**src/rtl/module_ifetch_pkg.sv**
```systemverilog
// Shared definitions for the instruction fetch stage: FSM state encoding,
// instruction size and the word-alignment mask applied to redirect targets.
package module_ifetch_pkg;

    typedef enum logic [1:0] {
        ST_IDLE,
        ST_WAIT,
        ST_DROP
    } fetch_state_e;

    localparam int unsigned INSTR_BYTES = 4;

    // Clears address bits [1:0]; sliced down to the datapath width by users.
    localparam logic [63:0] WORD_ALIGN_MASK = ~64'h3;

endpackage

```
**src/rtl/module_ifetch_inst_queue.sv**
```systemverilog
// Synchronous FIFO holding {pc, instr} pairs for the fetch stage.
// Head entry is presented combinationally; clear wins over push and pop.
module module_inst_queue
    import module_ifetch_pkg::*;
#(
    parameter int unsigned WIDTH = 64,
    parameter int unsigned DEPTH = 2
) (
    input  logic                     clk,
    input  logic                     rst,
    input  logic                     i_push,
    input  logic                     i_pop,
    input  logic                     i_clear,
    input  logic [WIDTH-1:0]         i_data,
    output logic [WIDTH-1:0]         o_data,
    output logic                     o_full,
    output logic                     o_empty,
    output logic [$clog2(DEPTH):0]   o_count
);

    localparam int unsigned AW = $clog2(DEPTH);
    localparam int unsigned CW = AW + 1;

    logic [WIDTH-1:0] r_mem [DEPTH];
    logic [AW-1:0]    r_rd_ptr;
    logic [AW-1:0]    r_wr_ptr;
    logic [CW-1:0]    r_count;

    // Storage, pointers and occupancy; storage is zeroed on reset so the head reads 0
    always_ff @(posedge clk or posedge rst) begin
        if (rst) begin
            for (int unsigned i = 0; i < DEPTH; i++) begin
                r_mem[i] <= '0;
            end
            r_rd_ptr <= '0;
            r_wr_ptr <= '0;
            r_count  <= '0;
        end else if (i_clear) begin
            r_rd_ptr <= '0;
            r_wr_ptr <= '0;
            r_count  <= '0;
        end else begin
            if (i_push) begin
                r_mem[r_wr_ptr] <= i_data;
                r_wr_ptr        <= r_wr_ptr + AW'(1);
            end
            if (i_pop) begin
                r_rd_ptr <= r_rd_ptr + AW'(1);
            end
            r_count <= r_count + CW'(i_push) - CW'(i_pop);
        end
    end

    assign o_data  = r_mem[r_rd_ptr];
    assign o_empty = (r_count == '0);
    assign o_full  = (r_count == CW'(DEPTH));
    assign o_count = r_count;

endmodule

```
**src/rtl/module_ifetch.sv**
```systemverilog
// Instruction fetch stage: issues one word request at a time over req/ack,
// queues returned words with their PCs and hands them to decode via
// valid/ready. A redirect reloads the fetch address and flushes everything.
// Optional FETCH_PERF_EN adds saturating stall/flush performance counters.
module module_ifetch
    import module_ifetch_pkg::*;
#(
    parameter int unsigned           WORD_SIZE   = 32,
    parameter int unsigned           QUEUE_DEPTH = 2,
    parameter logic [WORD_SIZE-1:0]  RESET_ADDR  = '0
) (
    input  logic                  clk,
    input  logic                  reset,
    input  logic                  redirect_en,
    input  logic [WORD_SIZE-1:0]  redirect_addr,
    output logic                  imem_req,
    output logic [WORD_SIZE-1:0]  imem_addr,
    input  logic                  imem_ack,
    input  logic [WORD_SIZE-1:0]  imem_rdata,
    output logic                  inst_valid,
    input  logic                  inst_ready,
    output logic [WORD_SIZE-1:0]  inst_out,
    output logic [WORD_SIZE-1:0]  inst_pc
`ifdef FETCH_PERF_EN
    ,
    output logic [31:0]           perf_stall_cycles,
    output logic [31:0]           perf_flush_count
`endif
);

    localparam int unsigned          CW      = $clog2(QUEUE_DEPTH) + 1;
    localparam logic [CW-1:0]        DEPTH_C = CW'(QUEUE_DEPTH);
    localparam logic [WORD_SIZE-1:0] STEP_C  = WORD_SIZE'(INSTR_BYTES);

    fetch_state_e           r_state, w_state_nxt;
    logic                   r_req, w_req_nxt;
    logic [WORD_SIZE-1:0]   r_addr, w_addr_nxt;
    logic [WORD_SIZE-1:0]   r_fetch_pc, w_pc_nxt;

    logic                   w_push;
    logic                   w_pop;
    logic                   w_full;
    logic                   w_empty;
    logic [CW-1:0]          w_count;
    logic [2*WORD_SIZE-1:0] w_head;
    logic [WORD_SIZE-1:0]   w_target;
    logic [WORD_SIZE-1:0]   w_pc_inc;
    logic                   w_room_after_ack;

    assign w_pop    = !w_empty && inst_ready;
    assign w_target = redirect_addr & WORD_ALIGN_MASK[WORD_SIZE-1:0];
    assign w_pc_inc = r_fetch_pc + STEP_C;
    // Room for another request once this ack is pushed: count - pop + 1 < DEPTH
    assign w_room_after_ack = (w_count - CW'(w_pop)) < (DEPTH_C - CW'(1));

    module_inst_queue #(
        .WIDTH (2 * WORD_SIZE),
        .DEPTH (QUEUE_DEPTH)
    ) u_queue (
        .clk     (clk),
        .rst     (reset),
        .i_push  (w_push),
        .i_pop   (w_pop),
        .i_clear (redirect_en),
        .i_data  ({r_addr, imem_rdata}),
        .o_data  (w_head),
        .o_full  (w_full),
        .o_empty (w_empty),
        .o_count (w_count)
    );

    // Fetch FSM state, request and fetch-address registers
    always_ff @(posedge clk or posedge reset) begin
        if (reset) begin
            r_state    <= ST_IDLE;
            r_req      <= 1'b0;
            r_addr     <= RESET_ADDR;
            r_fetch_pc <= RESET_ADDR;
        end else begin
            r_state    <= w_state_nxt;
            r_req      <= w_req_nxt;
            r_addr     <= w_addr_nxt;
            r_fetch_pc <= w_pc_nxt;
        end
    end

    // Next-state, request issue and push decisions; redirect has top priority
    always_comb begin
        w_state_nxt = r_state;
        w_req_nxt   = r_req;
        w_addr_nxt  = r_addr;
        w_pc_nxt    = r_fetch_pc;
        w_push      = 1'b0;
        unique case (r_state)
            ST_IDLE: begin
                if (redirect_en) begin
                    w_pc_nxt = w_target;
                end else if (!w_full || w_pop) begin
                    w_req_nxt   = 1'b1;
                    w_addr_nxt  = r_fetch_pc;
                    w_state_nxt = ST_WAIT;
                end
            end
            ST_WAIT: begin
                if (redirect_en) begin
                    w_pc_nxt = w_target;
                    if (imem_ack) begin
                        w_req_nxt   = 1'b0;
                        w_state_nxt = ST_IDLE;
                    end else begin
                        w_state_nxt = ST_DROP;
                    end
                end else if (imem_ack) begin
                    w_push   = 1'b1;
                    w_pc_nxt = w_pc_inc;
                    if (w_room_after_ack) begin
                        w_addr_nxt = w_pc_inc;
                    end else begin
                        w_req_nxt   = 1'b0;
                        w_state_nxt = ST_IDLE;
                    end
                end
            end
            ST_DROP: begin
                if (redirect_en) begin
                    w_pc_nxt = w_target;
                end
                // An ack always retires the abandoned request, even alongside a new redirect
                if (imem_ack) begin
                    w_req_nxt   = 1'b0;
                    w_state_nxt = ST_IDLE;
                end
            end
            default: begin
                w_req_nxt   = 1'b0;
                w_state_nxt = ST_IDLE;
            end
        endcase
    end

    assign imem_req   = r_req;
    assign imem_addr  = r_addr;
    assign inst_valid = !w_empty;
    assign inst_out   = w_head[WORD_SIZE-1:0];
    assign inst_pc    = w_head[2*WORD_SIZE-1:WORD_SIZE];

`ifdef FETCH_PERF_EN
    logic [31:0] r_perf_stall;
    logic [31:0] r_perf_flush;

    // Saturating counters for decode starvation cycles and redirect cycles
    always_ff @(posedge clk or posedge reset) begin
        if (reset) begin
            r_perf_stall <= '0;
            r_perf_flush <= '0;
        end else begin
            if (inst_ready && w_empty && (r_perf_stall != '1)) begin
                r_perf_stall <= r_perf_stall + 32'd1;
            end
            if (redirect_en && (r_perf_flush != '1)) begin
                r_perf_flush <= r_perf_flush + 32'd1;
            end
        end
    end

    assign perf_stall_cycles = r_perf_stall;
    assign perf_flush_count  = r_perf_flush;
`endif

endmodule

```
**config.mk**
```make
export PLATFORM = ihp-sg13g2
export DESIGN_NAME = module_ifetch
export DESIGN_NICKNAME = d
export VERILOG_FILES = /design/src/rtl/module_ifetch_pkg.sv /design/src/rtl/module_ifetch_inst_queue.sv /design/src/rtl/module_ifetch.sv
export SDC_FILE = /design/constraint.sdc
export NUM_CORES = 1
export LEC_CHECK = 0
export BUFFER_PORTS_ARGS = -buffer_cell sg13g2_buf_2
export CAP_MARGIN = 25
export CORE_MARGIN = 22
export CORE_UTILIZATION = 50
export DETAILED_ROUTE_END_ITERATION = 16
export GPL_TIMING_DRIVEN = 1
export HOLD_SLACK_MARGIN = 0.02
export MAX_ROUTING_LAYER = Metal4
export PLACE_DENSITY = 0.76
export REMOVE_ABC_BUFFERS = 1
export SYNTH_ARGS = -nofsm -noshare
export SYNTH_HDL_FRONTEND = slang
export SYNTH_SLANG_ARGS = --single-unit
export TNS_END_PERCENT = 1
```
**constraint.sdc**
```tcl
create_clock -name clk -period 4.1 [get_ports clk]
set_input_delay 0.41 -clock clk [delete_from_list [all_inputs] [get_ports clk]]
set_output_delay 0.41 -clock clk [all_outputs]
set_load 0.01 [all_outputs]
```
; ---- Word-level counts from Yosys, hierarchy flattened
; Cells that the tools add are included.
[op_classes]
n_addsub = 6
order_cmp = 4
n_eq_ne = 12
muxes = 39
bitwise_logic = 3
n_reduce_logical = 17
[op_table]
columns = op, n
row1 = two-way mux 32 bit, 8
row2 = two-way mux 64 bit, 4
row3 = bitwise mux 128 bit, 1
row4 = one-hot mux 32 bit (2 select lines), 2
row5 = demux 64 bit (select 1 bit), 1
row6 = "adder 32 x 3 -> 32 bit, second input constant", 1
row7 = two-way mux 2 bit, 8
row8 = two-way mux 1 bit, 13
row9 = "inequality test 2 bit, second input constant", 6
row10 = nonzero test 2 bit, 4
row11 = "inequality test 3 bit, second input constant", 2
row12 = one-hot mux 2 bit (3 select lines), 1
row13 = AND reduction 6 bit, 1
row14 = AND reduction 5 bit, 1
row15 = "== test 2 bit, second input constant", 2
row16 = ">= comparator 2 bit, second input constant", 2
row17 = logical NOT 2 bit, 2
row18 = "less-than comparator 2 x 1 -> 1 bit, second input constant", 2
row19 = inverter 1 -> 2 bit, 2
row20 = AND reduction 4 bit, 1
row21 = subtractor 2 x 1 -> 2 bit, 2
row22 = one-hot mux 1 bit (3 select lines), 1
row23 = AND reduction 3 bit, 1
row24 = "adder 1 bit, second input constant", 2
row25 = 9 further kinds, 11
[totals]
reg_bits = 199
inputBits = 69
output_inout_bits = 98
word_cells = 90

; ---- Logic depth before layout (Yosys ltp)
; Gate-level depths: netlist (run 1).
[depth]
depth_word = 9
mapped_depth = 9
depth_no_buf = 5

; ---- Modules after synthesis
; From an unflattened synthesis (run 1), not the netlist that was laid out.
[hier_totals]
hier_cells = 813
hier_area_um2 = 17710.0
[modules_own_cells]
columns = module, instances, cells_each, area_per_inst_um2, seq_area_each_um2
row1 = module_inst_queue, 1, 366, 10879.1, 6466.5
row2 = module_ifetch, 1, 447, 6830.9, 3086.3

; ---- Worst setup path before layout (run 1)
; Ideal clock, no wire load.
[synth_path]
path_kind = input to register
start = input port imem_ack
end = register u_queue.r_mem[100] in the netlist's numbering
setup_time_ps = 122
arrival_time_ps = 1270
t_required_ps = 3978
setup_slack_ps = 2708
path_stages = 8
n_path_buf = 4
path_cell_list = buf_8 > nand3b_1 > buf_2 > nand2b_1 > nor2_1 > buf_4 > buf_8 > mux2_1
[synth_via]
elab_chain_len = 4
[synth_rtl]
columns = element, line
row1 = from (decl), module_ifetch.sv:18  ; input logic imem_ack,
row2 = two-way mux 1 bit, module_ifetch.sv:113  ; end else if (imem_ack) begin
row3 = two-way mux 1 bit, module_ifetch.sv:105  ; if (redirect_en) begin
row4 = two-way mux 1 bit, module_ifetch.sv:94  ; unique case (r_state)
row5 = AND reduction 2 bit (no source line), --
row6 = "to (signal, indexed assignment)", module_ifetch_inst_queue.sv:44  ; r_mem[r_wr_ptr] <= i_data;
row7 = to (decl), module_ifetch_inst_queue.sv:24  ; logic [WIDTH-1:0] r_mem [DEPTH];
; No other way between the ends.
; A chain may end at the register's enable or synchronous reset.

; ---- Worst setup path after layout (run 1)
[layout_path]
start = register r_state[0]
end = register u_queue.r_mem[118] in the netlist's numbering
[layout_via]
elab_chain_len = 3
[layout_rtl]
columns = element, line
row1 = from (decl), module_ifetch.sv:35  ; fetch_state_e r_state, w_state_nxt;
row2 = from (signal assigned), module_ifetch.sv:80  ; r_state <= w_state_nxt;
row3 = == test 2 x 1 -> 1 bit, module_ifetch.sv:94
row4 = two-way mux 1 bit, module_ifetch.sv:94
row5 = AND reduction 2 bit (no source line), --
; No other way between the ends.

==> summary.md, run 1 <==
| Metric | Value |
|---|---|
| Clock root buffer master | `buf_8` |
| DRT Metal2 WL | `17090 µm` |
| PwrDens | `307.7 nW/µm²` |
| Fmax | `0.4182 GHz` |
| Total die area | `53360 µm²` |
| Hold Startpoint | `imem_ack` |
| Setup_tns | `0 ns` |
| Max Slew Vio Count | `0` |
| Ant. Diodes | `0` |
| Die height | `231.0 µm` |
| Synth area leaders | `dfrbpq_1 54%, mux2_1 19%, o21ai_1 3.7%, nand2_1 2.4%, xnor2_1 2.2%` |
| CTS tree | `done` |
| Layout Skew | `0.01852 ns` |
| Post-cts hold buffer count | `0` |
| Top Ports | `167` |
| PnR worst setup slack | `1.709 ns` |
| Max layer used | `Metal4` |
| Pin count of the biggest net entering global routing | `17` |
| Syn avg cell area | `20.77 µm²` |
| Top FF cell, synth | `dfrbpq_1` |
| Tcrit/Tclk final | `58.32%` |
| H-tree Lvls | `5` |
| Layout cell share with drive strength beyond 1 | `21.54%` |
| Syn-to-layout area delta | `15.38%` |
| Worst skew pair latency | `0.38 ns` |
| Crit path required time | `4.35 ns` |
| Post-cts resize count | `0` |
| CTS buffer count | `49` |
| Die X | `231.0 µm` |
| Slew at the pin closest to its max-slew limit | `0.6582 ns` |
| Failing checks | `fanout limit` |
| Sink Count | `191` |
| Average wire per standard cell | `31.33 µm` |
| Seq/Total Area, Yosys | `53.51%` |
| Share of the synthesized area in the top cell type | `53.51%` |
| Lkg Pwr | `1049 nW` |
| Peak VDD IR | `0.004923 V` |
| Routed length on Metal3 | `15740 µm` |
| RR Startpoint | `r_state[0]` |
| Fin crit period | `2.391 ns` |
| Synth Register Bits | `191` |
| Vias in the first global route | `7227` |
| Final ANT Viol Nets | `0` |
| CP max FO | `8` |
| Final RePlAce weighted congestion | `0.6877` |
| CTS Buffer Depth | `3` |
| Core Area | `34580 µm²` |
| Worst EP arrival | `2.64 ns` |
| Setup Viol. Count Final | `0` |
| RSZ-0062 raised after global routing | `false` |
| # rows | `49` |
| TritonRoute pass-1 iters | `5` |
| Overall global routing resource usage | `11.38%` |
| Status | `complete, but fails checks` |
| Vias post-DR | `6790` |
| I/O Buffers | `160` |
| Detailed Route WL | `33310 µm` |
| Synth cell types | `34` |
| Worst-path clk slew | `0.03 ns` |
| Crit path kind | `flop to flop` |
| Yosys warning total | `1` |
| Worst setup path startpoint | `r_state[0]` |
| DRT iter0 DRCs | `312` |
| Gr ovfl total | `0` |
| Mapped Area | `17490 µm²` |
| Slew headroom | `73.75%` |
| Max_cap viols | `0` |
| Mapped Cells | `842` |
| Tap cells | `0` |
| Global-route wire length before repair | `51280 µm` |
| Tightest Hold Check Type | `input port to flop` |
| Metal4 wire length | `479 µm` |
| Critical Path Source Type | `flop` |
| Worst Setup End Kind | `flop` |
| Max-fanout violation count | `1` |
| Final Hold Fails | `0` |
| Place WS | `1.442 ns` |
| Post-CTS Setup Bufs | `0` |
| Starting density of the core | `50.56%` |
| Initial antenna violation count | `0` |
| DP Wirelength | `25680 µm` |
| Nets@finish | `1133` |
| Via density per instance | `6.388` |
| # DRC | `0` |
| Largest area contributor in the netlist | `dfrbpq_1` |
## worst paths after layout
check                      slack, ns  cells past startpoint                 end
max                             1.71                      6  u_queue.r_mem[118]
min                             0.21                      2          r_state[1]
max reg2reg                     1.71                      6  u_queue.r_mem[118]
min reg2reg                     0.31                      2            imem_req
max in group asynchronous       2.59                      7  u_queue.r_mem[117]
min in group asynchronous       0.34                      2   u_queue.r_mem[85]
## routing by layer
layer	vias to the layer above	track usage [%]
Metal5	-	-
Metal4	0	0
Metal2	3133	19.71
Metal3	98	13.76
Metal1	3559	-
## per-stage QoR
stage               power (mW)  utilization, %  std cells  cell area, µm²  hold slack [ns]
floorplan                4.092               -        758           16520           0.2897
global placement         4.484           53.97       1013           18660           0.2912
detailed placement       4.518           53.97       1013           18660           0.2908
CTS                      6.250           58.33       1063           20170           0.1967
global route             6.452           58.33       1063           20170           0.1641
finish                   6.208           58.33       1063           20170           0.2088
## worst max-delay path: stages (launching register included)
cell and delay [ns]:
dfrbpq_1 0.26, nand3b_1 0.32, nand2b_1 0.28, nor2_1 0.53, buf_1 0.35, buf_1 0.29, mux2_1 0.22
## synth_stat cells, types with 5 or more instances
cell type	n
nand2_1	58
nor4_1	10
nand2b_1	9
xnor2_1	27
mux2_1	187
nor2b_1	6
buf_4	11
a221oi_1	7
nor4_2	9
or2_1	5
nand3_1	19
nor2_1	29
inv_1	16
a21oi_1	24
and4_1	7
and2_1	7
a22oi_1	11
buf_8	13
buf_2	33
dfrbpq_1	191
nor3_2	7
nand4_1	14
xor2_1	5
o21ai_1	72
nor3_1	14
buf_1	30
## layout by cell type (no fill, tap or decap), drive strengths merged
cell type  count
nand3         19
and2           7
nand4         14
mux2         187
or3            4
a221oi         7
o21ai         72
nand2         60
nor3          21
buf          304
nand3b         3
and4           7
a21o           3
a21oi         24
or4            3
xnor2         27
and3           3
inv           17
xor2           5
or2            5
nor2b          6
nor2          31
dfrbpq       191
a22oi         11
tielo          4
nor4          19
nand2b         9
## state kept, by name (all words and copies together), names as in the netlist
signal            flops
u_queue.r_wr_ptr      1
u_queue.o_count       2
u_queue.r_rd_ptr      1
imem_addr            30
imem_req              1
u_queue.r_mem       124
r_state               2
r_fetch_pc           30
## report_power, final
group	switching (mW)	internal (mW)
sequential	0.243	3.24
combinational	0.431	0.565
clock	0.565	1.16
## kinds of logic after synthesis
logic type	Yosys count	synth area share, %
flops	191	53.51
mux	187	19.40
compound gates	117	6.462
xor+xnor	32	2.656
simple gates	211	11.80
other cells	1	0.04151
buf+inv	103	6.122
## layout make-up
cell class	count	area (µm²)
Clock inverter	1	5.443
Tie cell	4	29.03
Fill cell	1728	14410
Sequential cell	191	9357
Multi-Input combinational cell	547	7051
Timing Repair Buffer	255	2141
Clock buffer	49	1504
Inverter	16	87.09
No activity file was read; power rests on OpenSTA's default activity.
==> run 2: changes to the inputs <==
--- a/config.mk
+++ b/config.mk
@@ -13,7 +13,7 @@
 export GPL_TIMING_DRIVEN = 1
 export HOLD_SLACK_MARGIN = 0.02
 export MAX_ROUTING_LAYER = Metal4
-export PLACE_DENSITY = 0.76
+export PLACE_DENSITY = 0.73
 export REMOVE_ABC_BUFFERS = 1
 export SYNTH_ARGS = -nofsm -noshare
 export SYNTH_HDL_FRONTEND = slang
==> constraint.sdc (replaced) <==
create_clock -name clk -period 2.2 [get_ports clk]
set_input_delay 0.22 -clock clk [delete_from_list [all_inputs] [get_ports clk]]
set_output_delay 0.22 -clock clk [all_outputs]
set_load 0.01 [all_outputs]
==> run 2 against run 1 <==
  * The flow still finishes with violations (fanout limit)
  * Critical path depth is 3 higher
  * Clock skew is 0.014 ns lower
  * Combinational power is 89% higher
  * Die area stayed put
  * Sequential power is 86% higher
  * Setup slack worse by 1.3 ns
  * Largest power group unchanged
  * Final cell count is 2.1% higher
  * Register-to-register slack worse by 1.2 ns
==> summary.md, run 2 (synthesized netlist as in run 1, its figures left out) <==
| Metric | Value |
|---|---|
| PnR worst setup slack | `0.4240 ns (was 1.709 ns)` |
| Tightest Hold Check Type | `input port to flop (unchanged)` |
| Worst EP arrival | `2.01 ns (was 2.64 ns)` |
| Nets@finish | `1155 (was 1133)` |
| CTS Buffer Depth | `3 (unchanged)` |
| Worst path cell trace | `dlygate4sd3_1 > buf_2 > nand3b_1 > nor3_1 > o21ai_1 > buf_4 > buf_1 > nand2_1 > o21ai_1 (was nand3b_1 > nand2b_1 > nor2_1 > buf_1 > buf_1 > mux2_1)` |
| Crit path kind | `input port to flop (was flop to flop)` |
| Peak VDD IR | `0.006433 V (was 0.004923 V)` |
| Average wire per standard cell | `30.95 µm (was 31.33 µm)` |
| Layout cell share with drive strength beyond 1 | `22.67% (was 21.54%)` |
| Vias post-DR | `6904 (was 6790)` |
| Max reg flops | `124 (unchanged)` |
| Detailed Route WL | `33590 µm (was 33310 µm)` |
| H-tree Lvls | `5 (unchanged)` |
| CTS buffer count | `49 (unchanged)` |
| I/O Buffers | `160 (unchanged)` |
| DRT iter0 DRCs | `340 (was 312)` |
| Fmax | `0.5631 GHz` |
| Status | `complete, but fails checks (unchanged)` |
| Fin crit period | `1.776 ns` |
| Tcrit/Tclk final | `80.73%` |
| Switching portion of total power | `20.00% (was 19.95%)` |
| Worst-path clk slew | `0.03 ns (about the same)` |
| Final Hold Fails | `0 (unchanged)` |
| CP dominant cell by count | `o21ai_1 (was buf_1)` |
| Worst Setup End Kind | `flop (unchanged)` |
| CP max FO | `8 (unchanged)` |
| Worst Hold Path Cells | `3 (was 2)` |
| R2r worst-path depth | `7 (was 6)` |
| PwrDens | `566.2 nW/µm² (was 307.7 nW/µm²)` |
| Sequential share of power | `56.0% (was 56.2%)` |
| Total die area | `53360 µm² (unchanged)` |
| Slew headroom | `74.89% (was 73.75%)` |
| Post-cts resize count | `0 (unchanged)` |
| # rows | `49 (unchanged)` |
| CTS tree | `done (unchanged)` |
| Via density per instance | `6.363 (was 6.388)` |
| Slew at the pin closest to its max-slew limit | `0.6295 ns (was 0.6582 ns)` |
| Die X | `231.0 µm (unchanged)` |
| Die height | `231.0 µm (unchanged)` |
| Logic pwr share | `16.2% (was 16.0%)` |
| Post-cts hold buffer count | `4 (was 0)` |
| Final RePlAce weighted congestion | `0.6941 (was 0.6877)` |
| Cells after DPL | `1029 (was 1013)` |
| Overall global routing resource usage | `11.47% (was 11.38%)` |
| DP Wirelength | `25670 µm (was 25680 µm)` |
| Place WS | `0.4089 ns (was 1.442 ns)` |
| Failing checks | `fanout limit (unchanged)` |
| Post-CTS Setup Bufs | `0 (unchanged)` |
| Max_cap viols | `0 (unchanged)` |
| Most frequent cells in the layout | `191 x dfrbpq_1, 187 x mux2_1, 170 x buf_2, 94 x buf_1, 72 x o21ai_1 (was 191 x dfrbpq_1, 187 x mux2_1, 160 x buf_2, 95 x buf_1, 72 x o21ai_1)` |
| Initial antenna violation count | `0 (unchanged)` |
| Max-fanout violation count | `1 (unchanged)` |
| Core Area | `34580 µm² (unchanged)` |
| Max Slew Vio Count | `0 (unchanged)` |
| Pin count of the biggest net entering global routing | `17 (unchanged)` |
| Top Ports | `167 (unchanged)` |
| # DRC | `0 (unchanged)` |
| Critical Path Source Type | `input port (was flop)` |
| Gr ovfl total | `0 (unchanged)` |
| Setup Viol. Count Final | `0 (unchanged)` |
| Global-route wire length before repair | `52160 µm (was 51280 µm)` |
| Lkg Pwr | `1029 nW (was 1049 nW)` |
| Starting density of the core | `50.56% (unchanged)` |
| Syn-to-layout area delta | `17.10% (was 15.38%)` |
| Slowest stage cell on the critical path | `o21ai_1 (was nor2_1)` |
| Crit path required time | `2.43 ns (was 4.35 ns)` |
| Worst skew pair latency | `0.37 ns (was 0.38 ns)` |
| TritonRoute pass-1 iters | `5 (unchanged)` |
| RSZ-0062 raised after global routing | `false (unchanged)` |
| CP peak stage delay | `0.50 ns (was 0.53 ns)` |
| Vias in the first global route | `7487 (was 7227)` |
| Final ANT Viol Nets | `0 (unchanged)` |
| P_sw | `2.319 mW (was 1.239 mW)` |
| Layout Skew | `0.004214 ns (was 0.01852 ns)` |
| Tap cells | `0 (unchanged)` |
| Clock root buffer master | `buf_8 (unchanged)` |
| Finished Layout Cells | `1085 (was 1063)` |
| Internal power | `9.274 mW (was 4.968 mW)` |
| Sink Count | `191 (unchanged)` |
| Clk pwr share | `27.7% (was 27.8%)` |
| Largest Register | `u_queue.r_mem (unchanged)` |
| Ant. Diodes | `0 (unchanged)` |
| Most frequent standard cell in the layout excluding fill and tap cells | `dfrbpq_1 (unchanged)` |
## run 2: power groups by stage
stage	combinational, mW	sequential, mW	clock (mW)
2_1_floorplan	1.15	6.47	0
3_3_place_gp	1.86	6.51	0
3_5_place_dp	1.89	6.54	0
4_1_cts	1.91	6.50	3.26
5_1_grt	2.07	6.59	3.41
6_report	1.88	6.50	3.22
## run 2: worst max-delay path, delay by kind of cell
| kind | cells | cell delay (ns) |
|---|---|---|
| buf+inv | 4 | 0.91 |
| compound gates | 2 | 0.55 |
| simple gates | 3 | 0.32 |
## run 2: worst paths after layout
| kind | from | end | slack (ns) |
|---|---|---|---|
| min reg2reg | imem_addr[19] | imem_addr[19] | 0.31 |
| max in group asynchronous | reset | u_queue.r_mem[107] | 1.33 |
| max | imem_ack | imem_addr[31] | 0.42 |
| min in group asynchronous | reset | u_queue.r_mem[88] | 0.22 |
| min | redirect_addr[4] | r_fetch_pc[4] | 0.04 |
| max reg2reg | u_queue.o_count[0] | imem_addr[31] | 0.46 |
## run 2: area by class of cell
class,instances,area (µm²)
fill,1746,14110
multi-input combinational,547,7051
clock buffer,49,1504
clock inverter,1,5.443
inverter,16,87.09
timing repair buffer,277,2442
sequential,191,9357
tie,4,29.03
## run 2: layer usage
metal / track usage [%] / share of wire (%) / routed length, µm
Metal5: - / 0 / 0
Metal4: 0 / 1.4 / 473
Metal3: 14.24 / 47 / 15920
Metal2: 19.38 / 51 / 17200
## run 2: per-stage QoR
step	setup TNS, ns	utilization [%]	area (µm²)	power (mW)	hold WS, ns
after global routing	0	59.20	20480	12.06	0.02051
after detailed placement	0	54.56	18870	8.432	0.2995
after floorplan	-344.98	-	16520	7.626	0.2759
final	0	59.20	20480	11.59	0.04428
after CTS	0	59.11	20440	11.68	0.02130
after global placement	0	54.56	18870	8.373	0.2996
